File: config.mk
export PLATFORM = asap7
export DESIGN_NAME = bubble_host_reader
export DESIGN_NICKNAME = d
export VERILOG_FILES = /design/src/rtl/bubble_host_pkg.sv /design/src/rtl/bubble_host_packer.sv /design/src/rtl/bubble_host_reader.sv
export SDC_FILE = /design/constraint.sdc
export NUM_CORES = 1
export LEC_CHECK = 0
export BUFFER_PORTS_ARGS = -buffer_cell BUFx2_ASAP7_75t_R
export CORE_UTILIZATION = 50
export CORNER = TC
export DETAILED_ROUTE_END_ITERATION = 16
export PLACE_DENSITY = 0.7
export SLEW_MARGIN = 20
export SYNTH_ARGS = -nofsm -noshare
export SYNTH_HDL_FRONTEND = slang
export SYNTH_SLANG_ARGS = --single-unit
File: constraint.sdc
# times in ps, capacitances in fF
create_clock -name MCLK -period 820 [get_ports MCLK]
set_input_delay 82 -clock MCLK [delete_from_list [all_inputs] [get_ports MCLK]]
set_output_delay 82 -clock MCLK [all_outputs]
set_load 1 [all_outputs]
File: src/rtl/bubble_host_pkg.sv
// Shared types and default timing for the bubble-memory host reader.
// DOUT0 feeds the even bit of each packed cell pair, and DOUT1 feeds the odd bit.
package bubble_host_pkg;

    typedef enum logic [2:0] {
        ST_IDLE,
        ST_SETUP,
        ST_CELL,
        ST_TAIL,
        ST_FIN
    } state_t;

    localparam int unsigned DEF_SETUP_CYC   = 19;
    localparam int unsigned DEF_REP_LOW_CYC = 344;
    localparam int unsigned DEF_CELL_CYC    = 960;
    localparam int unsigned DEF_SAMPLE_OFF  = 700;
    localparam int unsigned DEF_TAIL_CYC    = 212;

    localparam bit DOUT0_EVEN = 1'b1;

    // Orders one cell's two samples into their packed bit positions.
    function automatic logic [1:0] cell_pair(input logic d0, input logic d1);
        return DOUT0_EVEN ? {d1, d0} : {d0, d1};
    endfunction

    function automatic int unsigned max_u(input int unsigned a, input int unsigned b);
        return (a > b) ? a : b;
    endfunction

endpackage

File: src/rtl/bubble_host_packer.sv
// Packs two bits per cell, LSB-first, into bytes.
// It also flushes a zero-padded partial byte and counts the byte index.
module bubble_host_packer
    import bubble_host_pkg::*;
(
    input  logic        clk,
    input  logic        rst,
    input  logic        restart,
    input  logic        drop,
    input  logic        shift,
    input  logic        flush,
    input  logic        d0,
    input  logic        d1,
    output logic [7:0]  data_byte,
    output logic        data_valid,
    output logic [13:0] byte_index,
    output logic        data_partial
);

    logic [7:0] acc;
    logic [1:0] fill;
    logic [7:0] merged;

    always_comb begin
        // NOTE: every always_comb output is assigned on every path, so no latch is inferred.
        merged = acc | (8'(cell_pair(d0, d1)) << {fill, 1'b0});
    end

    // NOTE: sequential state uses <= so each flop samples pre-edge values regardless of statement order.
    always_ff @(posedge clk or posedge rst) begin
        if (rst) begin
            acc          <= '0;
            fill         <= '0;
            data_byte    <= '0;
            data_valid   <= 1'b0;
            byte_index   <= '0;
            data_partial <= 1'b0;
        end else begin
            data_valid   <= 1'b0;
            data_partial <= 1'b0;
            if (data_valid)
                byte_index <= byte_index + 14'd1;

            if (restart || drop) begin
                acc  <= '0;
                fill <= '0;
                if (restart)
                    byte_index <= '0;
            end else if (shift) begin
                if (fill == 2'd3) begin
                    data_byte  <= merged;
                    data_valid <= 1'b1;
                    acc        <= '0;
                    fill       <= '0;
                end else begin
                    acc  <= merged;
                    fill <= fill + 2'd1;
                end
            end else if (flush && fill != 2'd0) begin
                // The unfilled high bits of acc are already zero.
                data_byte    <= acc;
                data_valid   <= 1'b1;
                data_partial <= 1'b1;
                acc          <= '0;
                fill         <= '0;
            end
        end
    end

endmodule

File: src/rtl/bubble_host_reader.sv
// Host-side bubble-memory access controller.
// It drives nBSEN, nREPEN and nBOOTEN, and samples DOUT0 and DOUT1 into bytes.
module bubble_host_reader
    import bubble_host_pkg::*;
#(
    parameter int unsigned SETUP_CYC   = DEF_SETUP_CYC,
    parameter int unsigned REP_LOW_CYC = DEF_REP_LOW_CYC,
    parameter int unsigned CELL_CYC    = DEF_CELL_CYC,
    parameter int unsigned SAMPLE_OFF  = DEF_SAMPLE_OFF,
    parameter int unsigned TAIL_CYC    = DEF_TAIL_CYC,
    parameter bit          DOUT_INVERT = 1'b1
) (
    input  logic        MCLK,
    input  logic        MRST,
    input  logic        start,
    input  logic        boot_mode,
    input  logic [15:0] cell_count,
    input  logic        abort,
    output logic        nBSEN,
    output logic        nREPEN,
    output logic        nBOOTEN,
    input  logic        DOUT0,
    input  logic        DOUT1,
    output logic [7:0]  data_byte,
    output logic        data_valid,
    output logic [13:0] byte_index,
    output logic        data_partial,
    output logic        busy,
    output logic        done,
    output logic        aborted
);

    localparam int PW = $clog2(CELL_CYC);
    localparam int TW = $clog2(max_u(SETUP_CYC, TAIL_CYC) + 1);

    localparam logic [PW-1:0] PH_LAST    = PW'(CELL_CYC - 1);
    localparam logic [PW-1:0] PH_SAMPLE  = PW'(SAMPLE_OFF);
    localparam logic [PW-1:0] PH_REP_END = PW'(REP_LOW_CYC - 1);
    localparam logic [TW-1:0] SETUP_LAST = TW'(SETUP_CYC - 1);
    localparam logic [TW-1:0] TAIL_LAST  = TW'(TAIL_CYC - 1);

    state_t        state;
    logic [PW-1:0] phase;
    logic [TW-1:0] timer;
    logic [15:0]   cell_idx;
    logic [15:0]   cell_cnt;
    logic          boot_lat;
    logic [1:0]    sync0;
    logic [1:0]    sync1;

    logic kill;
    logic last_cell;
    logic at_last_phase;
    logic shift;
    logic flush;
    logic restart;

    always_ff @(posedge MCLK or posedge MRST) begin
        if (MRST) begin
            sync0 <= '0;
            sync1 <= '0;
        end else begin
            sync0 <= {DOUT1, DOUT0};
            sync1 <= sync0;
        end
    end

    assign kill          = abort && (state inside {ST_SETUP, ST_CELL, ST_TAIL});
    assign at_last_phase = (phase == PH_LAST);
    assign last_cell     = (cell_idx == cell_cnt - 16'd1);
    // An abort in the same cycle as the sample or the exit discards the pending byte.
    assign shift         = (state == ST_CELL) && (phase == PH_SAMPLE) && !abort;
    assign flush         = (state == ST_CELL) && at_last_phase && last_cell && !abort;
    assign restart       = (state == ST_IDLE) && start;

    always_ff @(posedge MCLK or posedge MRST) begin
        if (MRST) begin
            state    <= ST_IDLE;
            phase    <= '0;
            timer    <= '0;
            cell_idx <= '0;
            cell_cnt <= '0;
            boot_lat <= 1'b0;
            nBSEN    <= 1'b1;
            nREPEN   <= 1'b1;
            nBOOTEN  <= 1'b1;
            busy     <= 1'b0;
            done     <= 1'b0;
            aborted  <= 1'b0;
        end else begin
            done <= 1'b0;
            if (kill) begin
                state   <= ST_FIN;
                nBSEN   <= 1'b1;
                nREPEN  <= 1'b1;
                nBOOTEN <= 1'b1;
                done    <= 1'b1;
                aborted <= 1'b1;
            end else begin
                case (state)
                    ST_IDLE: if (start) begin
                        cell_cnt <= cell_count;
                        boot_lat <= boot_mode;
                        aborted  <= 1'b0;
                        busy     <= 1'b1;
                        timer    <= '0;
                        if (cell_count == 16'd0) begin
                            state <= ST_FIN;
                            done  <= 1'b1;
                        end else begin
                            state   <= ST_SETUP;
                            nBSEN   <= 1'b0;
                            nBOOTEN <= !boot_mode;
                        end
                    end
                    ST_SETUP: begin
                        if (timer == SETUP_LAST) begin
                            state    <= ST_CELL;
                            phase    <= '0;
                            cell_idx <= '0;
                            nREPEN   <= 1'b0;
                        end else begin
                            timer <= timer + TW'(1);
                        end
                    end
                    ST_CELL: begin
                        if (at_last_phase) begin
                            if (last_cell) begin
                                state <= ST_TAIL;
                                timer <= '0;
                            end else begin
                                phase    <= '0;
                                cell_idx <= cell_idx + 16'd1;
                                // In page mode the replicator fires only in cell 0.
                                nREPEN   <= !boot_lat;
                            end
                        end else begin
                            phase <= phase + PW'(1);
                            if (phase == PH_REP_END)
                                nREPEN <= 1'b1;
                        end
                    end
                    ST_TAIL: begin
                        if (timer == TAIL_LAST) begin
                            state   <= ST_FIN;
                            done    <= 1'b1;
                            nBSEN   <= 1'b1;
                            nBOOTEN <= 1'b1;
                        end else begin
                            timer <= timer + TW'(1);
                        end
                    end
                    ST_FIN: begin
                        state <= ST_IDLE;
                        busy  <= 1'b0;
                    end
                    default: state <= ST_IDLE;
                endcase
            end
        end
    end

    bubble_host_packer u_packer (
        .clk          (MCLK),
        .rst          (MRST),
        .restart      (restart),
        .drop         (kill),
        .shift        (shift),
        .flush        (flush),
        .d0           (sync1[0] ^ DOUT_INVERT),
        .d1           (sync1[1] ^ DOUT_INVERT),
        .data_byte    (data_byte),
        .data_valid   (data_valid),
        .byte_index   (byte_index),
        .data_partial (data_partial)
    );

endmodule

File: asap7_excerpts/config.mk
# From asap7/config.mk (excerpt)
# A value set with ?= is a default, which the design's own settings replace.
export DONT_USE_CELLS          = *x1p*_ASAP7* *xp*_ASAP7*
export DONT_USE_CELLS          += SDF* ICG*
export PLACE_DENSITY ?= 0.60
export MIN_ROUTING_LAYER       ?= M2
export MIN_CLK_ROUTING_LAYER   ?= M4
export MAX_ROUTING_LAYER       ?= M7
File: asap7_excerpts/tech.lef
# From asap7/lef/asap7_tech_1x_201209.lef (excerpt)
LAYER M2
  TYPE ROUTING ;
  DIRECTION HORIZONTAL ;
  WIDTH 0.018 ;
  PITCH 0.045 0.036 ;
END M2
LAYER M3
  TYPE ROUTING ;
  DIRECTION VERTICAL ;
  PITCH 0.036 ;
  WIDTH 0.018 ;
END M3
LAYER M4
  TYPE ROUTING ;
  DIRECTION HORIZONTAL ;
  PITCH 0.048 ;
  WIDTH 0.024 ;
END M4
LAYER M5
  TYPE ROUTING ;
  DIRECTION VERTICAL ;
  PITCH 0.048 ;
  WIDTH 0.024 ;
END M5
LAYER M6
  TYPE ROUTING ;
  DIRECTION HORIZONTAL ;
  PITCH 0.064 ;
  WIDTH 0.032 ;
END M6
LAYER M7
  TYPE ROUTING ;
  DIRECTION VERTICAL ;
  PITCH 0.064 ;
  WIDTH 0.032 ;
  TYPE ROUTING ;
  DIRECTION VERTICAL ;
END M7
# From asap7/lef/asap7sc7p5t_28_R_1x_220121a.lef (excerpt)
SITE asap7sc7p5t
  CLASS CORE ;
  SIZE 0.054 BY 0.270 ;
END asap7sc7p5t
File: asap7_excerpts/setRC.tcl
# From asap7/setRC.tcl (excerpt)
# kohm/um and fF/um, for estimates until the routed wires are extracted.
set_layer_rc -layer M2 -resistance 4.62311E-02 -capacitance 1.84542E-01
set_layer_rc -layer M3 -resistance 3.63251E-02 -capacitance 1.53955E-01
set_layer_rc -layer M4 -resistance 2.03083E-02 -capacitance 1.89434E-01
set_layer_rc -layer M5 -resistance 1.93005E-02 -capacitance 1.71593E-01
set_layer_rc -layer M6 -resistance 1.18619E-02 -capacitance 1.76146E-01
set_layer_rc -layer M7 -resistance 1.25311E-02 -capacitance 1.47030E-01
set_wire_rc -signal -resistance 3.23151E-02 -capacitance 1.73323E-01
set_wire_rc -clock -resistance 5.13971E-02 -capacitance 1.44549E-01
File: asap7_excerpts/cells.lib
/* An excerpt, not the whole library; the values are those that the flow read. It holds, for a
   selection of cell families, the type with the most total area after synthesis of run 1. It also
   covers part of the worst setup path after synthesis of run 1. Some of that path's arcs have their
   delay table, with only the index points near the path's slews and loads. Where several tables fit
   an arc's edges, the slowest sets its delay; tables that set no delay on this path are left out.
   All files have the units and conditions of the first. Everything else is left out. */
/* asap7/lib/NLDM/asap7sc7p5t_AO_RVT_TT_nldm_211120.lib.gz */
library (asap7sc7p5t_AO_RVT_TT_nldm_211120) {
  delay_model : table_lookup;
  capacitive_load_unit (1,ff);
  leakage_power_unit : "1pW";
  time_unit : "1ps";
  voltage_unit : "1V";
  nom_temperature : 25;
  nom_voltage : 0.7;
  operating_conditions (PVT_0P7V_25C) {
    process : 1;
    temperature : 25;
    voltage : 0.7;
  }
  lu_table_template (delay_template_7x7_x1) {
    variable_1 : input_net_transition;
    variable_2 : total_output_net_capacitance;
  }
  cell (AO21x1_ASAP7_75t_R) {
    area : 0.08748;
    leakage_power () {
      value : 121.333;
    }
    pin (Y) {
      direction : output;
      function : "(A1 * A2) + (B)";
    }
    pin (A1) {
      direction : input;
      capacitance : 0.556025;
    }
    pin (A2) {
      direction : input;
      capacitance : 0.57002;
    }
    pin (B) {
      direction : input;
      capacitance : 0.570737;
    }
  }
  cell (AO221x1_ASAP7_75t_R) {
    area : 0.1458;
    pin (Y) {
      direction : output;
      function : "(A1 * A2) + (B1 * B2) + (C)";
      timing () {
        related_pin : "C";
        timing_sense : positive_unate;
        timing_type : combinational;
        when : "(A1 * !A2 * B1 * !B2)";
        cell_fall (delay_template_7x7_x1) {
          index_1 ("5, 10, 20");
          index_2 ("0.72, 1.44");
          values ( \
            "29.3357, 32.9187", \
            "30.5744, 34.1732", \
            "33.0316, 36.6469" \
          );
        }
      }
    }
    pin (A1) {
      direction : input;
      capacitance : 0.47191;
    }
    pin (A2) {
      direction : input;
      capacitance : 0.437606;
    }
    pin (B1) {
      direction : input;
      capacitance : 0.517836;
    }
    pin (B2) {
      direction : input;
      capacitance : 0.484954;
    }
    pin (C) {
      direction : input;
      capacitance : 0.481658;
    }
  }
}
/* asap7/lib/NLDM/asap7sc7p5t_INVBUF_RVT_TT_nldm_220122.lib.gz */
library (asap7sc7p5t_INVBUF_RVT_TT_nldm_211120) {
  lu_table_template (delay_template_7x7_x1) {
    variable_1 : input_net_transition;
    variable_2 : total_output_net_capacitance;
  }
  cell (BUFx2_ASAP7_75t_R) {
    area : 0.0729;
    pin (Y) {
      direction : output;
      function : "A";
      timing () {
        related_pin : "A";
        timing_sense : positive_unate;
        timing_type : combinational;
        cell_fall (delay_template_7x7_x1) {
          index_1 ("20, 40, 80");
          index_2 ("5.76, 11.52");
          values ( \
            "32.0155, 41.7962", \
            "38.7057, 48.4234", \
            "48.1008, 57.9234" \
          );
        }
      }
    }
    pin (A) {
      direction : input;
      capacitance : 0.534279;
    }
  }
  cell (INVx1_ASAP7_75t_R) {
    area : 0.04374;
    leakage_power () {
      value : 51.1588;
    }
    pin (Y) {
      direction : output;
      function : "!A";
    }
    pin (A) {
      direction : input;
      capacitance : 0.619928;
    }
  }
}
/* asap7/lib/NLDM/asap7sc7p5t_OA_RVT_TT_nldm_211120.lib.gz */
library (asap7sc7p5t_OA_RVT_TT_nldm_211120) {
  lu_table_template (delay_template_7x7_x1) {
    variable_1 : input_net_transition;
    variable_2 : total_output_net_capacitance;
  }
  cell (OA33x2_ASAP7_75t_R) {
    area : 0.1458;
    pin (Y) {
      direction : output;
      function : "(A1 * B1) + (A1 * B2) + (A1 * B3) + (A2 * B1) + (A2 * B2) + (A2 * B3) + (A3 * B1) + (A3 * B2) + (A3 * B3)";
      timing () {
        related_pin : "B3";
        timing_sense : positive_unate;
        timing_type : combinational;
        when : "(A1 * !A2 * !A3 * !B1 * !B2)";
        cell_fall (delay_template_7x7_x1) {
          index_1 ("20, 40");
          index_2 ("1.44, 2.88");
          values ( \
            "39.6282, 44.3079", \
            "45.7138, 50.374" \
          );
        }
      }
    }
    pin (A1) {
      direction : input;
      capacitance : 0.515753;
    }
    pin (A2) {
      direction : input;
      capacitance : 0.48583;
    }
    pin (A3) {
      direction : input;
      capacitance : 0.550441;
    }
    pin (B1) {
      direction : input;
      capacitance : 0.548862;
    }
    pin (B2) {
      direction : input;
      capacitance : 0.529477;
    }
    pin (B3) {
      direction : input;
      capacitance : 0.585068;
    }
  }
}
/* asap7/lib/NLDM/asap7sc7p5t_SEQ_RVT_TT_nldm_220123.lib */
library (asap7sc7p5t_SEQ_RVT_TT_nldm_220123) {
  lu_table_template (delay_template_7x7) {
    variable_1 : input_net_transition;
    variable_2 : total_output_net_capacitance;
  }
  cell (DFFASRHQNx1_ASAP7_75t_R) {
    area : 0.37908;
    leakage_power () {
      value : 288.555;
    }
    pin (QN) {
      direction : output;
      function : "IQN";
      timing () {
        related_pin : "CLK";
        timing_sense : non_unate;
        timing_type : rising_edge;
        cell_rise (delay_template_7x7) {
          index_1 ("5, 10");
          index_2 ("2.88, 5.76");
          values ( \
            "65.0016, 79.1087", \
            "66.7304, 80.8384" \
          );
        }
      }
    }
    pin (CLK) {
      direction : input;
      capacitance : 0.462899;
    }
    pin (D) {
      direction : input;
      capacitance : 0.561679;
    }
    pin (RESETN) {
      direction : input;
      capacitance : 0.73979;
    }
    pin (SETN) {
      direction : input;
      capacitance : 1.07945;
    }
    ff (IQN,IQNN) {
      clear : "!SETN";
      clocked_on : "CLK";
      next_state : "!D";
      preset : "!RESETN";
    }
  }
}
/* asap7/lib/NLDM/asap7sc7p5t_SIMPLE_RVT_TT_nldm_211120.lib.gz */
library (asap7sc7p5t_SIMPLE_RVT_TT_nldm_211120) {
  lu_table_template (delay_template_7x7_x1) {
    variable_1 : input_net_transition;
    variable_2 : total_output_net_capacitance;
  }
  cell (AND5x2_ASAP7_75t_R) {
    area : 0.2916;
    pin (Y) {
      direction : output;
      function : "(A * B * C * D * E)";
      timing () {
        related_pin : "B";
        timing_sense : positive_unate;
        timing_type : combinational;
        cell_rise (delay_template_7x7_x1) {
          index_1 ("20, 40, 80");
          index_2 ("5.76, 11.52, 23.04");
          values ( \
            "48.5044, 61.6299, 85.394", \
            "53.0613, 66.2422, 90.0157", \
            "60.2541, 73.6135, 97.5918" \
          );
        }
      }
    }
    pin (A) {
      direction : input;
      capacitance : 0.997415;
    }
    pin (B) {
      direction : input;
      capacitance : 0.948971;
    }
    pin (C) {
      direction : input;
      capacitance : 0.977818;
    }
    pin (D) {
      direction : input;
      capacitance : 0.947618;
    }
    pin (E) {
      direction : input;
      capacitance : 0.934934;
    }
  }
  cell (NAND2x1_ASAP7_75t_R) {
    area : 0.08748;
    leakage_power () {
      value : 91.2355;
    }
    pin (Y) {
      direction : output;
      function : "(!A) + (!B)";
    }
    pin (A) {
      direction : input;
      capacitance : 0.990183;
    }
    pin (B) {
      direction : input;
      capacitance : 0.990331;
    }
  }
  cell (XNOR2x2_ASAP7_75t_R) {
    area : 0.16038;
    pin (Y) {
      direction : output;
      function : "(A * B) + (!A * !B)";
      timing () {
        related_pin : "B";
        timing_sense : negative_unate;
        timing_type : combinational;
        when : "!A";
        cell_fall (delay_template_7x7_x1) {
          index_1 ("10, 20");
          index_2 ("1.44, 2.88, 5.76");
          values ( \
            "35.6131, 39.2336, 45.1802", \
            "38.2382, 41.883, 47.8217" \
          );
        }
      }
    }
    pin (A) {
      direction : input;
      capacitance : 0.972655;
    }
    pin (B) {
      direction : input;
      capacitance : 0.940348;
    }
  }
}
* Word level (Yosys, flattened, before mapping)
Cells that the tools add are included.
** Storage, ports and cells
- Register bits after elaboration :: 98
- Output and inout bits :: 30
- Word-level logic and storage cells :: 162
** Cells by class
- Reduce and logical (&&, ||, !) cells :: 35
- Mux-type cells :: 67
- Shift-type cells :: 1
- Equality and inequality tests :: 28
- Bitwise gates (word level) :: 5
- Add/subtract/negate cells :: 6
** Operator list (number)
- $mux W8 :: 12
- $mux W16 :: 3
- $mux W14 :: 3
- $pmux W16 S2 :: 1
- $pmux W8 S4 :: 1
- $mux W10 :: 3
- $mux W1 :: 26
- $mux W3 :: 7
- $eq A10 B10 Y1 const B :: 2
- $pmux W10 S2 :: 1
- $add A16 B1 Y16 const B :: 1
- $eq A16 B16 Y1 :: 1
- $logic_not A16 Y1 :: 1
- $sub A16 B1 Y16 const B :: 1
- $add A14 B1 Y14 const B :: 1
- $ne A2 B2 Y1 const B :: 6
- $ne A3 B2 Y1 const B :: 4
- $pmux W3 S4 :: 1
- $reduce_and A4 Y1 :: 3
- $reduce_bool A2 Y1 :: 6
- $reduce_bool A3 Y1 :: 4
- $add A10 B1 Y10 const B :: 1
- $eq A10 B9 Y1 const B :: 1
- $pmux W1 S2 :: 5
- 26 further kinds :: 47

* Depth between registers and ports, before layout
Gate-level depths: netlist of run 1.
- Depth after elaboration :: 8
- Gate-level depth with buffers :: 11
- Mapped depth without buffers :: 8

* Cells and area by module
Synthesis of run 1 repeated with hierarchy kept, for this count alone.
** Unflattened totals
- Cell total of the unflattened synthesis :: 662
- Area, all modules :: 90.513 µm²
** By module, submodules not included
- bubble_host_reader :: seq. area each 24.261 µm², area each 65.406 µm², instances 1, cells each 488
- bubble_host_packer :: seq. area each 12.889 µm², area each 25.107 µm², instances 1, cells each 174

* Worst setup path before layout of run 1
No wires, ideal clock.
- Path kind :: register to register
- From :: register cell_cnt[1]
- To :: register u_packer.data_byte[0]
- Path slack :: 397.3 ps
- Cell stages (with the launch flop) :: 10
- Period minus slack after synthesis :: 422.7 ps
- Arrival time :: 403.8 ps
- Cells stage by stage :: DFFASRHQNx1 AND5x2 AND5x1 XNOR2x2 AO221x1 OR5x1 OA33x2 BUFx2 NAND2x1 OA21x2
** Between the ends
- Longest elaborated chain between the ends :: 7
** Ends and longest elaborated chain
- start: declaration :: RTL line bubble_host_reader.sv:46 : logic [15:0] cell_cnt;
- start signal: assignment :: RTL line bubble_host_reader.sv:102 : cell_cnt <= cell_count;
- $sub A16 B1 Y16 :: RTL line bubble_host_reader.sv:70 : assign last_cell = (cell_idx == cell_cnt - 16'd1);
- $eq A16 B16 Y1 :: RTL line bubble_host_reader.sv:70
- $logic_and A1 B1 Y1 (2 in a row) :: RTL line bubble_host_reader.sv:73 : assign flush = (state == ST_CELL) && at_last_phase && last_cell && !abort;
- $logic_and A1 B1 Y1 :: RTL line bubble_host_packer.sv:59 : end else if (flush && fill != 2'd0) begin
- $reduce_bool A2 Y1 (no line)
- $reduce_and A3 Y1 (no line)
- end signal: assignment :: RTL line bubble_host_packer.sv:51 : data_byte <= merged;
- end: declaration :: RTL line bubble_host_packer.sv:14 : output logic [7:0] data_byte,
No other way between the ends.
A chain may end at the register's enable or synchronous reset.

* Worst setup path after layout of run 1
- From :: register cell_cnt[1]
- To :: register cell_idx[13]
** Between the ends
- Longest elaborated chain between the ends :: 4
** Ends and longest elaborated chain
- $sub A16 B1 Y16 :: RTL line bubble_host_reader.sv:70
- $eq A16 B16 Y1 :: RTL line bubble_host_reader.sv:70
- $ne A2 B2 Y1 (no line)
- $reduce_and A5 Y1 (no line)
- end signal: assignment :: RTL line bubble_host_reader.sv:133 : cell_idx <= cell_idx + 16'd1;
- end: declaration :: RTL line bubble_host_reader.sv:45 : logic [15:0] cell_idx;
No other way between the ends.

* The excerpt's cells in the synthesized netlist of run 1
** Cells by type
- DFFASRHQNx1 :: number 98, area 37.150 µm²
- AO21x1 :: number 53, area 4.636 µm²
- INVx1 :: number 93, area 4.068 µm²
- NAND2x1 :: number 45, area 3.937 µm²
- XNOR2x2 :: number 16, area 2.566 µm²
- BUFx2 :: number 18, area 1.312 µm²
- AO221x1 :: number 5, area 0.729 µm²
- AND5x2 :: number 2, area 0.583 µm²
- OA33x2 :: number 1, area 0.146 µm²
- other types (31) :: number 298, area 31.507 µm²
- total :: number 629, area 86.634 µm²

* Slew, load and delay along the worst setup path after synthesis of run 1
No wires, ideal clock.
** Start of the path
- Path kind :: register to register
- Launch clock arrival :: 0.0 ps
** Arcs
- DFFASRHQNx1 :: timing arc CLK to QN, edge in and out rise to rise, input slew 0.0 ps, fanout 5, output load 4.45 fF, arc delay 71.0 ps, arrival at the output 71.0 ps
- AND5x2 :: timing arc B to Y, edge in and out rise to rise, input slew 52.4 ps, fanout 5, output load 3.28 fF, arc delay 49.6 ps, arrival at the output 120.5 ps
- AND5x1 :: timing arc D to Y, edge in and out rise to rise, input slew 25.2 ps, fanout 1, output load 0.94 fF, arc delay 44.1 ps, arrival at the output 164.7 ps
- XNOR2x2 :: timing arc B to Y, edge in and out rise to fall, input slew 19.0 ps, fanout 3, output load 2.48 fF, arc delay 40.6 ps, arrival at the output 205.3 ps
- AO221x1 :: timing arc C to Y, edge in and out fall to fall, input slew 15.5 ps, fanout 1, output load 0.47 fF, arc delay 30.7 ps, arrival at the output 236.0 ps
- OR5x1 :: timing arc D to Y, edge in and out fall to fall, input slew 10.9 ps, fanout 3, output load 1.72 fF, arc delay 52.0 ps, arrival at the output 287.9 ps
- OA33x2 :: timing arc B3 to Y, edge in and out fall to fall, input slew 23.6 ps, fanout 3, output load 2.51 fF, arc delay 44.2 ps, arrival at the output 332.1 ps
- BUFx2 :: timing arc A to Y, edge in and out fall to fall, input slew 20.9 ps, fanout 10, output load 7.29 fF, arc delay 34.9 ps, arrival at the output 367.1 ps
- NAND2x1 :: timing arc B to Y, edge in and out fall to rise, input slew 28.7 ps, fanout 1, output load 0.57 fF, arc delay 14.4 ps, arrival at the output 381.5 ps
- OA21x2 :: timing arc B to Y, edge in and out rise to rise, input slew 16.9 ps, fanout 1, output load 0.56 fF, arc delay 22.3 ps, arrival at the output 403.8 ps
** At the end point
- Arrival time :: 403.8 ps
- Required time :: 801.1 ps
- Path slack :: 397.3 ps

==> results of run 1 <==
==> synthesized netlist by cell type (all sizes together) (12+ instances only) <==
library cell	instances
DFFASRHQN	98
INV	93
AO21	55
NAND2	45
AND3	39
OA21	35
OR3	32
NOR2	26
BUF	23
AND2	21
AND4	18
OAI21	17
AOI21	16
XNOR2	16
AND5	12
OA211	12
==> metal layers <==
| metal | up-vias | global-route usage [%] | share of wire (%) |
|---|---|---|---|
| M7 | - | 0 | 0 |
| M6 | 0 | 0 | 0 |
| M4 | 44 | 1.76 | 8.2 |
| M5 | 0 | 2.53 | 2.7 |
| M2 | 3449 | 20.3 | 38 |
| M1 | 2358 | - | - |
| M3 | 327 | 19.0 | 51 |
==> metrics by stage <==
stage          total power, mW  hold slack, ps  cell area, sq um  utilization, %
4_1_cts                  0.520            10.5              97.3            57.2
5_1_grt                  0.541            6.62              97.3            57.2
2_1_floorplan            0.421            46.6              90.9               -
6_report                 0.519            12.4              97.3            57.2
3_5_place_dp             0.448            48.1              95.9            56.4
3_3_place_gp             0.444            47.7              95.9            56.4
==> power groups by stage <==
stage / Combinational (mW) / Sequential [mW] / Clock [mW]
after floorplan: 0.235 / 0.186 / 0
after global placement: 0.244 / 0.200 / 0
after detailed placement: 0.247 / 0.201 / 0
after CTS: 0.248 / 0.198 / 0.0738
after global routing: 0.261 / 0.201 / 0.0783
final: 0.249 / 0.198 / 0.0720
==> critical path, delay by kind of cell (launching register included) <==
| kind | cells | cell delay (ps) |
|---|---|---|
| simple gates | 4 | 203 |
| compound gates | 3 | 129 |
| flops | 1 | 82 |
| xor+xnor | 1 | 36 |
==> layout make-up <==
class | instances | area (sq um)
timing repair buffer | 54 | 3.97
fill | 902 | 72.8
clock buffer | 12 | 1.24
clock inverter | 2 | 0.175
multi-input combinational | 414 | 43.6
sequential | 98 | 37.1
tap | 96 | 2.80
tie | 98 | 4.29
inverter | 93 | 4.10
==> state kept, by name, summed over array words and instances, names as in the netlist, 2 cells and up <==
signal,flops
u_packer.data_byte,8
cell_idx,16
phase,10
sync0,2
sync1,2
state,3
u_packer.byte_index,14
cell_cnt,16
u_packer.fill,2
u_packer.acc,8
timer,8
==> cells in the final DEF, fill, tap and decap left out, types with 2 or more instances in the layout <==
cell type and n:
DFFASRHQNx1 98, TIEHIx1 98, INVx1 92, BUFx2 54
AO21x1 53, NAND2x1 45, AND3x1 38, OA21x2 35
OR3x1 31, NOR2x1 26, AND2x2 20, AND4x1 18
OAI21x1 17, XNOR2x2 16, AOI21x1 16, OA211x2 12
OR2x2 11, AND5x1 10, OR4x1 9, BUFx4 9
NAND3x1 7, OR5x1 7, XOR2x2 7, AO32x1 5
AO221x1 5, AO22x1 5, OA22x2 3, AOI221x1 3
AND5x2 2, AOI22x1 2, AO21x2 2, AO211x2 2
INVx3 2, BUFx3 2
==> logic make-up (layout without fill, tap and decap cells) <==
logic type      Yosys count  after routing  synth area share, %
simple gates            228            228                 25.4
compound gates          162            162                 20.5
buf+inv                 116            161                 6.78
flops                    98             98                 42.9
fa+ha+maj                 1              1                0.151
xor+xnor                 23             23                 4.26
other cells               1             98               0.0505
==> worst paths after layout <==
| check | end | slack, ps | depth (start not counted) |
|---|---|---|---|
| worst max-delay path | cell_idx[13]$_DFFE_PP0P_ | 348 | 8 |
| worst min-delay path | sync0[0]$_DFF_PP0_ | 12 | 1 |
| worst max register to register | cell_idx[13]$_DFFE_PP0P_ | 348 | 8 |
| worst min register to register | sync1[1]$_DFF_PP0_ | 44 | 1 |
| max in group asynchronous | nBOOTEN$_DFFE_PP1P_ | 606 | 3 |
| min in group asynchronous | sync0[1]$_DFF_PP0_ | 38 | 2 |
==> summary.md, run 1 <==
| Metric | Value |
|---|---|
| Status | `finished clean` |
| Hold WC Path Type | `in -> reg` |
| GRT Total Usage | `8.96%` |
| Die Wd | `15.2 um` |
| Crit path cell chain | `AND5x2 -> AND5x1 -> XNOR2x2 -> OA211x2 -> AND3x1 -> AO21x1 -> OR3x1 -> AOI21x1` |
| Crit path largest cell delay | `82 ps` |
| Crit path DAT | `approximately 520 ps` |
| Worst hold start | `DOUT0` |
| Die Area | `about 230 sq um` |
| Setup violations, final | `0` |
| Crit path kind | `reg -> reg` |
| CTS H-tree depth | `3` |
| Yosys top cell area share | `42.9%` |
| DPL Wire Length | `1240 um` |
| Final wirelength | `1650 um` |
| Post-CTS Hold Buffers | `0` |
| Port Buffer Count | `52` |
| CTS Buf Count | `9` |
| Via count | `roughly 6k` |
| Share of power burned in registers | `38.1%` |
| Startpoint types | `flop` |
| VDD IR max | `1.67 mV` |
| Power Dens Cells | `5330 nW/um^2` |
| Pin count of the biggest net entering global routing | `56` |
| Max-slew headroom | `40.4%` |
| Main synth FF type | `DFFASRHQNx1` |
| Antenna cells | `0` |
| I/O pins | `between 50 and 60` |
| Lkg Pwr | `66.0 nW` |
| Clock Skews | `4.88 ps` |
| M4 wire length | `136 um` |
| R2r startpoint | `cell_cnt[1]$_DFFE_PP0P_` |
| NetSw | `about 0.22 mW` |
| Cell variety after synth | `40` |
| Area leader, netlist | `DFFASRHQNx1` |
| Worst-margin pin slew | `191 ps` |
| Top cells by area, synth | `DFFASRHQNx1 (43%), AO21x1 (5.4%), INVx1 (4.7%)` |
| Drt via density | `7.13` |
| Fraction of registers with async set or reset after synthesis | `100%` |
| Row Count | `48` |
| CTS Buffer Depth | `2` |
| DRT antenna net count | `0` |
| Crit path required time | `slightly below 900 ps` |
| Core area | `170 sq um` |
| Internal power | `0.297 mW` |
| Clk network pwr share | `13.9%` |
| Switching fraction of total power | `42.8%` |
| DR DRC count | `0` |
| First drt pass iteration count | `4` |
| Initial DRC count | `roughly 140` |
| Crit. Startpoint | `cell_cnt[1]$_DFFE_PP0P_` |
| WL per Instance | `1.90 um` |
| Worst-skew pair later-pin latency | `between 60 and 70 ps` |
| Slowest cell on crit path | `DFFASRHQNx1` |
| RSZ-0062 raised after global routing | `false` |
| Final min period | `472 ps` |
| Layout area overhead | `12.3%` |
| Post-Syn Area | `86.6 sq um` |
| F_max | `2120 MHz` |
| First-pass GRT wire length | `2700 um` |
| Vias in the first global route | `5725` |
| GR Overflow Total | `0` |
| Sink Count | `98` |
| CTS tree | `built` |
| Number of max-slew violations in the final report | `0` |
| DIE HEIGHT | `15.2 um` |
| Cells after DPL | `853` |
| Worst setup margin | `approximately 350 ps` |
| Pre-CTS setup slack | `347 ps` |
| M2 wire length | `roughly 630 um` |
| Flops & latches, synth | `98` |
| Nets | `~790` |
| Post-CTS sizing | `0` |
| Root buf cell | `BUFx4` |
| Syn Inst Count | `629` |
| Gate power share | `48.0%` |
| Share of layout cells above drive strength 1 | `23.9%` |
| Crit share post-route | `57.6%` |
| Setup TNS | `0 ps` |
| Postcts setup bufs | `0` |
| Final Wtd Congestion | `0.585` |
| Non-filler instance count after layout | `a little under 900` |
| Critical path fanouts, max | `17` |
| Initial Utilization | `roughly half` |
| Final Hold Viols | `0` |
| Sequential fraction of the synthesis area | `between 40% and 50%` |
| Yosys warning total | `1` |
| Max-Cap Viols | `0` |
| DR WL M3 | `around 840 um` |
| Avg Cell Area, Syn | `0.138 sq um` |
| Worst-path clk slew | `28 ps` |
| CP Capture Type | `flop` |
Power figures use the tool's default switching activity.
==> run 2: changes to the inputs <==
--- a/config.mk
+++ b/config.mk
@@ -5,11 +5,12 @@
 export SDC_FILE = /design/constraint.sdc
 export NUM_CORES = 1
 export LEC_CHECK = 0
+export ABC_AREA = 1
 export BUFFER_PORTS_ARGS = -buffer_cell BUFx2_ASAP7_75t_R
 export CORE_UTILIZATION = 50
 export CORNER = TC
 export DETAILED_ROUTE_END_ITERATION = 16
-export PLACE_DENSITY = 0.7
+export PLACE_DENSITY = 0.73
 export SLEW_MARGIN = 20
 export SYNTH_ARGS = -nofsm -noshare
 export SYNTH_HDL_FRONTEND = slang
==> constraint.sdc (replaced) <==
# times in ps, capacitances in fF
create_clock -name MCLK -period 395 [get_ports MCLK]
set_input_delay 39.5 -clock MCLK [delete_from_list [all_inputs] [get_ports MCLK]]
set_output_delay 39.5 -clock MCLK [all_outputs]
set_load 1 [all_outputs]
==> run 2 against run 1 <==
Against the previous run: the run now ends with negative setup slack unresolved; synthesized cell count grew 21%; synthesized area is 15% higher; first-iteration DRC count fell by 15%; via count is 16% higher; critical path type unchanged.
==> summary.md, run 2 <==
| Metric | Value |
|---|---|
| Die Area | `260 sq um (+13%)` |
| Commonest non-fill, non-tap cell in the layout | `INVx1` |
| Lkg Pwr | `94.6 nW (+43%)` |
| Setup violations, final | `33 (+33)` |
| Top cells by area, synth | `DFFASRHQNx1 (37%), NAND2x1 (7.3%), NOR2x1 (6.4%)` |
| Die Wd | `16.1 um (+6.4%)` |
| Crit path required time | `446 ps (-423 ps)` |
| Worst-skew pair later-pin latency | `69 ps (+2 ps)` |
| M4 wire length | `172 um (+26%)` |
| Worst-path clk slew | `33 ps (+5 ps)` |
| First-pass GRT wire length | `3220 um (+19%)` |
| Vias in the first global route | `6626 (+16%)` |
| Nets | `1028 (+30%)` |
| Port Buffer Count | `52 (unchanged)` |
| Crit. Startpoint | `cell_cnt[4]$_DFFE_PP0P_` |
| Power Dens Cells | `11300 nW/um^2 (+110%)` |
| DR WL M3 | `1010 um (+20%)` |
| Worst-margin pin slew | `163 ps (-28.2 ps)` |
| Crit path DAT | `455 ps (-65 ps)` |
| Sink Count | `98 (unchanged)` |
| RSZ-0062 raised after global routing | `true` |
| First drt pass iteration count | `4 (unchanged)` |
| I/O pins | `53 (unchanged)` |
| DPL Wire Length | `1480 um (+19%)` |
| Startpoint types | `flop` |
| Pre-CTS setup slack | `-9.50 ps (-357 ps)` |
| Main synth FF type | `DFFASRHQNx1` |
| Clock Skews | `6.20 ps (+1.32 ps)` |
| Area leader, netlist | `DFFASRHQNx1` |
| Initial Utilization | `50.5% (-0.46 points)` |
| Sequential fraction of the synthesis area | `37.2% (-5.7 points)` |
| Row Count | `52 (+8.3%)` |
| Antenna cells | `0 (unchanged)` |
| F_max | `2470 MHz (+17%)` |
| Layout area overhead | `23.6%` |
| Max-slew headroom | `49.2% (+8.8 points)` |
| Hold WC Path Type | `in -> reg` |
| Critical path fanouts, max | `3 (-14)` |
| Commonest cells after routing, fill and taps aside | `INVx1 (120), DFFASRHQNx1 (98), TIEHIx1 (98), NAND2x1 (81), BUFx2 (76)` |
| WL per Instance | `1.78 um (-6.6%)` |
| Final Wtd Congestion | `0.580 (-0.86%)` |
| Synth cell count leaders | `INVx1 (122), DFFASRHQNx1 (98), NAND2x1 (83)` |
| CTS H-tree depth | `3 (unchanged)` |
| Pin count of the biggest net entering global routing | `47 (-16%)` |
| CTS Buffer Depth | `2 (unchanged)` |
| Largest regs | `cell_cnt x16, cell_idx x16, u_packer.byte_index x14` |
| R2r startpoint | `cell_cnt[4]$_DFFE_PP0P_` |
| Number of max-slew violations in the final report | `0 (unchanged)` |
| Yosys top cell area share | `37.2% (-5.7 points)` |
| Syn Inst Count | `762 (+21%)` |
| Status | `complete, but fails checks` |
| Failing checks | `negative setup slack` |
| Minimum hold slack | `4.48 ps (-7.93 ps)` |
| Avg Cell Area, Syn | `0.131 sq um (-4.8%)` |
| Final wirelength | `1980 um (+20%)` |
| DRT antenna net count | `0 (unchanged)` |
| Drt via density | `6.41 (-10%)` |
| Final min period | `405 ps (-67.6 ps)` |
| Via count | `7141 (+16%)` |
| Yosys warning total | `1 (unchanged)` |
| CTS Buf Count | `9 (unchanged)` |
| GRT Total Usage | `9.46% (+0.50 points)` |
| Initial DRC count | `123 (-15%)` |
| DR DRC count | `0 (unchanged)` |
| Share of layout cells above drive strength 1 | `31.2% (+7.3 points)` |
| Flops & latches, synth | `98 (unchanged)` |
| Cell variety after synth | `36 (-10%)` |
| Worst hold start | `cell_count[0]` |
| CTS tree | `built` |
| Crit path kind | `reg -> reg` |
| Post-Syn Area | `99.9 sq um (+15%)` |
| Top-count cell post-synth | `INVx1` |
| Final Hold Viols | `0 (unchanged)` |
| M2 wire length | `758 um (+21%)` |
| VDD IR max | `3.87 mV (+130%)` |
| Max-Cap Viols | `0 (unchanged)` |
| Core area | `198 sq um (+16%)` |
| DIE HEIGHT | `16.1 um (+6.4%)` |
| CP Capture Type | `flop` |
| Crit share post-route | `102% (+45 points)` |
| Cell area after layout | `123 sq um (+27%)` |
| Fraction of registers with async set or reset after synthesis | `100% (unchanged)` |
| Post-placement cell area | `117 sq um (+22%)` |
| Worst setup margin | `-9.63 ps (-357 ps)` |
| Root buf cell | `BUFx4` |
| GR Overflow Total | `0 (unchanged)` |
run 2: layer usage:
metal / global-route usage [%] / part of all wire (%) / vias to the layer above
M1: - / - / 2810
M2: 22.7 / 38 / 3933
M3: 19.4 / 51 / 364
M4: 1.76 / 8.7 / 34
M5: 2.26 / 1.9 / 0
M6: 0 / 0 / 0
M7: 0 / 0 / -
run 2: final timing paths:
check / depth (start not counted) / slack (ps) / end
worst max register to register: 15 / -10 / u_packer.data_byte[6]$_DFFE_PP0P_
worst min register to register: 1 / 45 / sync1[0]$_DFF_PP0_
worst max-delay path: 15 / -10 / u_packer.data_byte[6]$_DFFE_PP0P_
worst min-delay path: 3 / 4 / cell_cnt[0]$_DFFE_PP0P_
max in group asynchronous: 4 / 286 / cell_idx[9]$_DFFE_PP0P_
min in group asynchronous: 3 / 7 / u_packer.byte_index[1]$_DFF_PP0_
run 2: cell families (layout without fill, tap and decap cells):
| group | Yosys count | in the layout | share of synthesized area (%) |
|---|---|---|---|
| AO/OA/AOI/OAI | 154 | 154 | 16.1 |
| XOR/XNOR | 28 | 28 | 4.50 |
| buffers and inverters | 148 | 297 | 7.65 |
| flip-flops | 98 | 98 | 37.2 |
| other | 1 | 98 | 0.0438 |
| AND/OR/NAND/NOR | 333 | 335 | 34.5 |
run 2: layout make-up:
cell class                      instances  area (sq um)
Sequential cell                        98          37.1
Timing Repair Buffer                  154          13.4
Clock buffer                            9         0.919
Tap cell                              104          3.03
Multi-Input combinational cell        517          57.6
Inverter                              127          5.67
Tie cell                               98          4.29
Clock inverter                          7          1.44
Fill cell                            1056          74.4
run 2: power by group:
part | switching (mW) | leakage, nW | total (mW) | internal (mW)
sequential | 0.0450 | 15.2 | 0.329 | 0.284
combinational | 0.520 | 77.2 | 0.891 | 0.371
clock | 0.119 | 2.17 | 0.174 | 0.0554
run 2: timing repair:
action,4_1_cts,5_1_grt
resized for setup,15,9
hold endpoints to repair,26,2
hold buffers,21,2
gates cloned,4,2
pin swaps,10,24
endpoints found under the setup margin,31,56
setup buffers,6,3
run 2: through the flow:
| stage | setup TNS [ps] | utilization (%) | cells | power (mW) |
|---|---|---|---|---|
| 2_1_floorplan | -403 | - | 859 | 1.01 |
| 3_3_place_gp | -20.6 | 59.0 | 1060 | 1.17 |
| 3_5_place_dp | -112 | 59.0 | 1060 | 1.17 |
| 4_1_cts | -105 | 61.8 | 1107 | 1.38 |
| 5_1_grt | -868 | 62.4 | 1114 | 1.45 |
| 6_report | -157 | 62.4 | 1114 | 1.39 |
run 2: worst max-delay path, stage by stage (launching register included):
cell	delay [ps]
DFFASRHQNx1	70
NAND2x1	30
NOR2x2	21
BUFx3	26
NAND3x1	18
XOR2x2	34
NAND2x1	13
NOR2x1	20
NAND3x2	22
BUFx6f	22
NOR3x2	14
BUFx6f	21
NAND3x2	18
BUFx3	28
NAND3x1	11
NAND2x1	14
==> run 3: changes to the inputs <==
--- a/config.mk
+++ b/config.mk
@@ -10,7 +10,7 @@
 export CORE_UTILIZATION = 50
 export CORNER = TC
 export DETAILED_ROUTE_END_ITERATION = 16
-export PLACE_DENSITY = 0.73
+export PLACE_DENSITY = 0.7
 export SLEW_MARGIN = 20
 export SYNTH_ARGS = -nofsm -noshare
 export SYNTH_HDL_FRONTEND = slang
==> constraint.sdc (replaced) <==
# times in ps, capacitances in fF
create_clock -name MCLK -period 410 [get_ports MCLK]
set_input_delay 41 -clock MCLK [delete_from_list [all_inputs] [get_ports MCLK]]
set_output_delay 41 -clock MCLK [all_outputs]
set_load 1 [all_outputs]
==> run 3 against run 2 <==
Against the previous run: the run now ends clean; register-to-register slack better by 11 ps; via count is 1.6% lower; combinational power shrank 9.3%; critical path type unchanged; largest cell class unchanged.
==> summary.md, run 3 (same netlist as run 2, synthesis figures left out) <==
| Metric | Value |
|---|---|
| M2 wire length | `757 um (-0.13%)` |
| CP Capture Type | `flop` |
| RSZ-0062 raised after global routing | `true` |
| WL per Instance | `1.74 um (-2.2%)` |
| Clock Skews | `5.56 ps (-0.647 ps)` |
| Setup TNS | `0 ps (+157 ps)` |
| Commonest non-fill, non-tap cell in the layout | `INVx1` |
| Minimum hold slack | `4.52 ps (+0.0346 ps)` |
| Initial DRC count | `153 (+24%)` |
| Hold WC Path Type | `in -> reg` |
| Power Dens Cells | `10800 nW/um^2 (-4.2%)` |
| Cells after DPL | `1041 (-1.8%)` |
| Worst-path clk slew | `32 ps (about the same)` |
| Clk network pwr share | `13.2% (+0.7 points)` |
| CTS tree | `built` |
| Startpoint types | `flop` |
| Final wirelength | `1910 um (-3.7%)` |
| NetSw | `0.621 mW (-9.1%)` |
| Pin count of the biggest net entering global routing | `46 (-2.1%)` |
| Critical path fanouts, max | `8 (+5)` |
| GRT Total Usage | `8.85% (-0.61 points)` |
| F_max | `2450 MHz (-0.89%)` |
| VDD IR max | `3.51 mV (-9.2%)` |
| Worst-margin pin slew | `162 ps (-0.909 ps)` |
| Crit path kind | `reg -> reg` |
| Worst-skew pair later-pin latency | `68 ps (about the same)` |
| Crit path DAT | `458 ps (+3 ps)` |
| Number of max-slew violations in the final report | `0 (unchanged)` |
| First-pass GRT wire length | `3040 um (-5.4%)` |
| Share of power burned in registers | `24.6% (+1.0 points)` |
| Die Wd | `16.1 um (unchanged)` |
| Die Area | `260 sq um (unchanged)` |
| Lkg Pwr | `90.2 nW (-4.7%)` |
| Root buf cell | `BUFx4` |
| GR Overflow Total | `0 (unchanged)` |
| CTS H-tree depth | `3 (unchanged)` |
| Commonest cells after routing, fill and taps aside | `INVx1 (121), DFFASRHQNx1 (98), TIEHIx1 (98), NAND2x1 (79), BUFx2 (73)` |
| DR WL M3 | `953 um (-5.6%)` |
| Status | `finished clean` |
| # fillers | `1108 (+4.9%)` |
| Vias in the first global route | `6408 (-3.3%)` |
| Non-filler instance count after layout | `1097 (-1.5%)` |
| Core area | `198 sq um (unchanged)` |
| DIE HEIGHT | `16.1 um (unchanged)` |
| DR DRC count | `0 (unchanged)` |
| Final min period | `408 ps (+3.65 ps)` |
| Final Hold Viols | `0 (unchanged)` |
| Internal power | `0.678 mW (-4.6%)` |
| Port Buffer Count | `52 (unchanged)` |
| Initial Utilization | `50.5% (unchanged)` |
| Switching fraction of total power | `47.8% (-1.2 points)` |
| Crit share post-route | `99.6% (-2.9 points)` |
| DPL Wire Length | `1430 um (-3.7%)` |
| M4 wire length | `163 um (-5.2%)` |
| Post-placement cell area | `113 sq um (-2.8%)` |
| Row Count | `52 (unchanged)` |
| Cell area after layout | `120 sq um (-2.7%)` |
| Final Wtd Congestion | `0.559 (-3.5%)` |
| Share of layout cells above drive strength 1 | `28.9% (-2.3 points)` |
| Sink Count | `98 (unchanged)` |
| Setup violations, final | `0 (-100%)` |
| Antenna cells | `0 (unchanged)` |
| CTS Buffer Depth | `2 (unchanged)` |
| Layout area overhead | `20.2%` |
| Largest regs | `cell_cnt x16, cell_idx x16, u_packer.byte_index x14` |
| Crit path required time | `460 ps (+14 ps)` |
| Via count | `7027 (-1.6%)` |
| Gate power share | `62.2% (-1.7 points)` |
| I/O pins | `53 (unchanged)` |
| First drt pass iteration count | `3 (-1)` |
| Drt via density | `6.41 (about the same)` |
| DRT antenna net count | `0 (unchanged)` |
| CTS Buf Count | `9 (unchanged)` |
| Max-Cap Viols | `0 (unchanged)` |
| Nets | `1011 (-1.7%)` |
| Max-slew headroom | `49.5% (+0.28 points)` |
run 3: what timing repair did:
action,CTS,global route
gates resized for setup,0,22
hold endpoints to repair,16,6
setup buffers,0,16
hold buffers,15,6
setup endpoints to repair,0,38
run 3: path summary, 6_finish.rpt:
check | startpoint | endpoint | slack, ps | depth (start not counted)
setup / recovery | cell_cnt[1]$_DFFE_PP0P_ | timer[1]$_DFFE_PP0P_ | 2 | 17
hold / removal | cell_count[11] | cell_cnt[11]$_DFFE_PP0P_ | 5 | 3
setup reg to reg | cell_cnt[1]$_DFFE_PP0P_ | timer[1]$_DFFE_PP0P_ | 2 | 17
hold reg to reg | sync0[0]$_DFF_PP0_ | sync1[0]$_DFF_PP0_ | 47 | 1
max in group asynchronous | MRST | cell_idx[6]$_DFFE_PP0P_ | 293 | 4
min in group asynchronous | MRST | u_packer.data_valid$_DFF_PP0_ | 9 | 3
run 3: cell type report:
type	instances	area, sq um	share of cell area (%)
timing repair buffer	139	11.9	9.87
inverter	127	5.66	4.71
multi-input combinational	515	55.9	46.5
sequential	98	37.1	30.9
tie	98	4.29	3.57
tap	104	3.03	2.53
clock buffer	11	1.27	1.06
clock inverter	5	0.977	0.814
run 3: routing by layer:
| metal | vias up | part of all wire (%) | GRT usage, % |
|---|---|---|---|
| M4 | 31 | 8.6 | 1.83 |
| M1 | 2785 | - | - |
| M6 | 0 | 0 | 0 |
| M2 | 3929 | 40 | 21.7 |
| M7 | - | 0 | 0 |
| M3 | 282 | 50 | 17.7 |
| M5 | 0 | 1.6 | 1.85 |
run 3: per-stage QoR:
step                setup slack (ps)  total power [mW]  util (%)
finish                          1.73              1.30      60.7
global route                   -12.5              1.35      60.7
CTS                             2.03              1.25      59.0
detailed placement              6.35              1.07      57.3
global placement                13.0              1.07      57.3
floorplan                      -2.86             0.946         -
run 3: worst max-delay path: stages, from the launching register on:
cell and delay, ps:
DFFASRHQNx1 74, NAND2x2 24, NOR2x2 21, NAND2x2 28, NOR2x2 22, INVx2 16
NAND2x2 12, BUFx3 22, NOR2x2 12, NOR2x1 14, NAND2x1 22, NOR2x1 15
AOI21x1 19, INVx2 13, NAND2x2 19, BUFx6f 28, NAND2x1 14, OAI21x1 9
run 3: power groups by stage:
stage                     clock, mW  combinational [mW]  sequential [mW]
after floorplan                   0               0.617            0.329
after global routing          0.183               0.846            0.323
after CTS                     0.175               0.752            0.319
after global placement            0               0.743            0.326
after detailed placement          0               0.748            0.326
final                         0.171               0.808            0.319
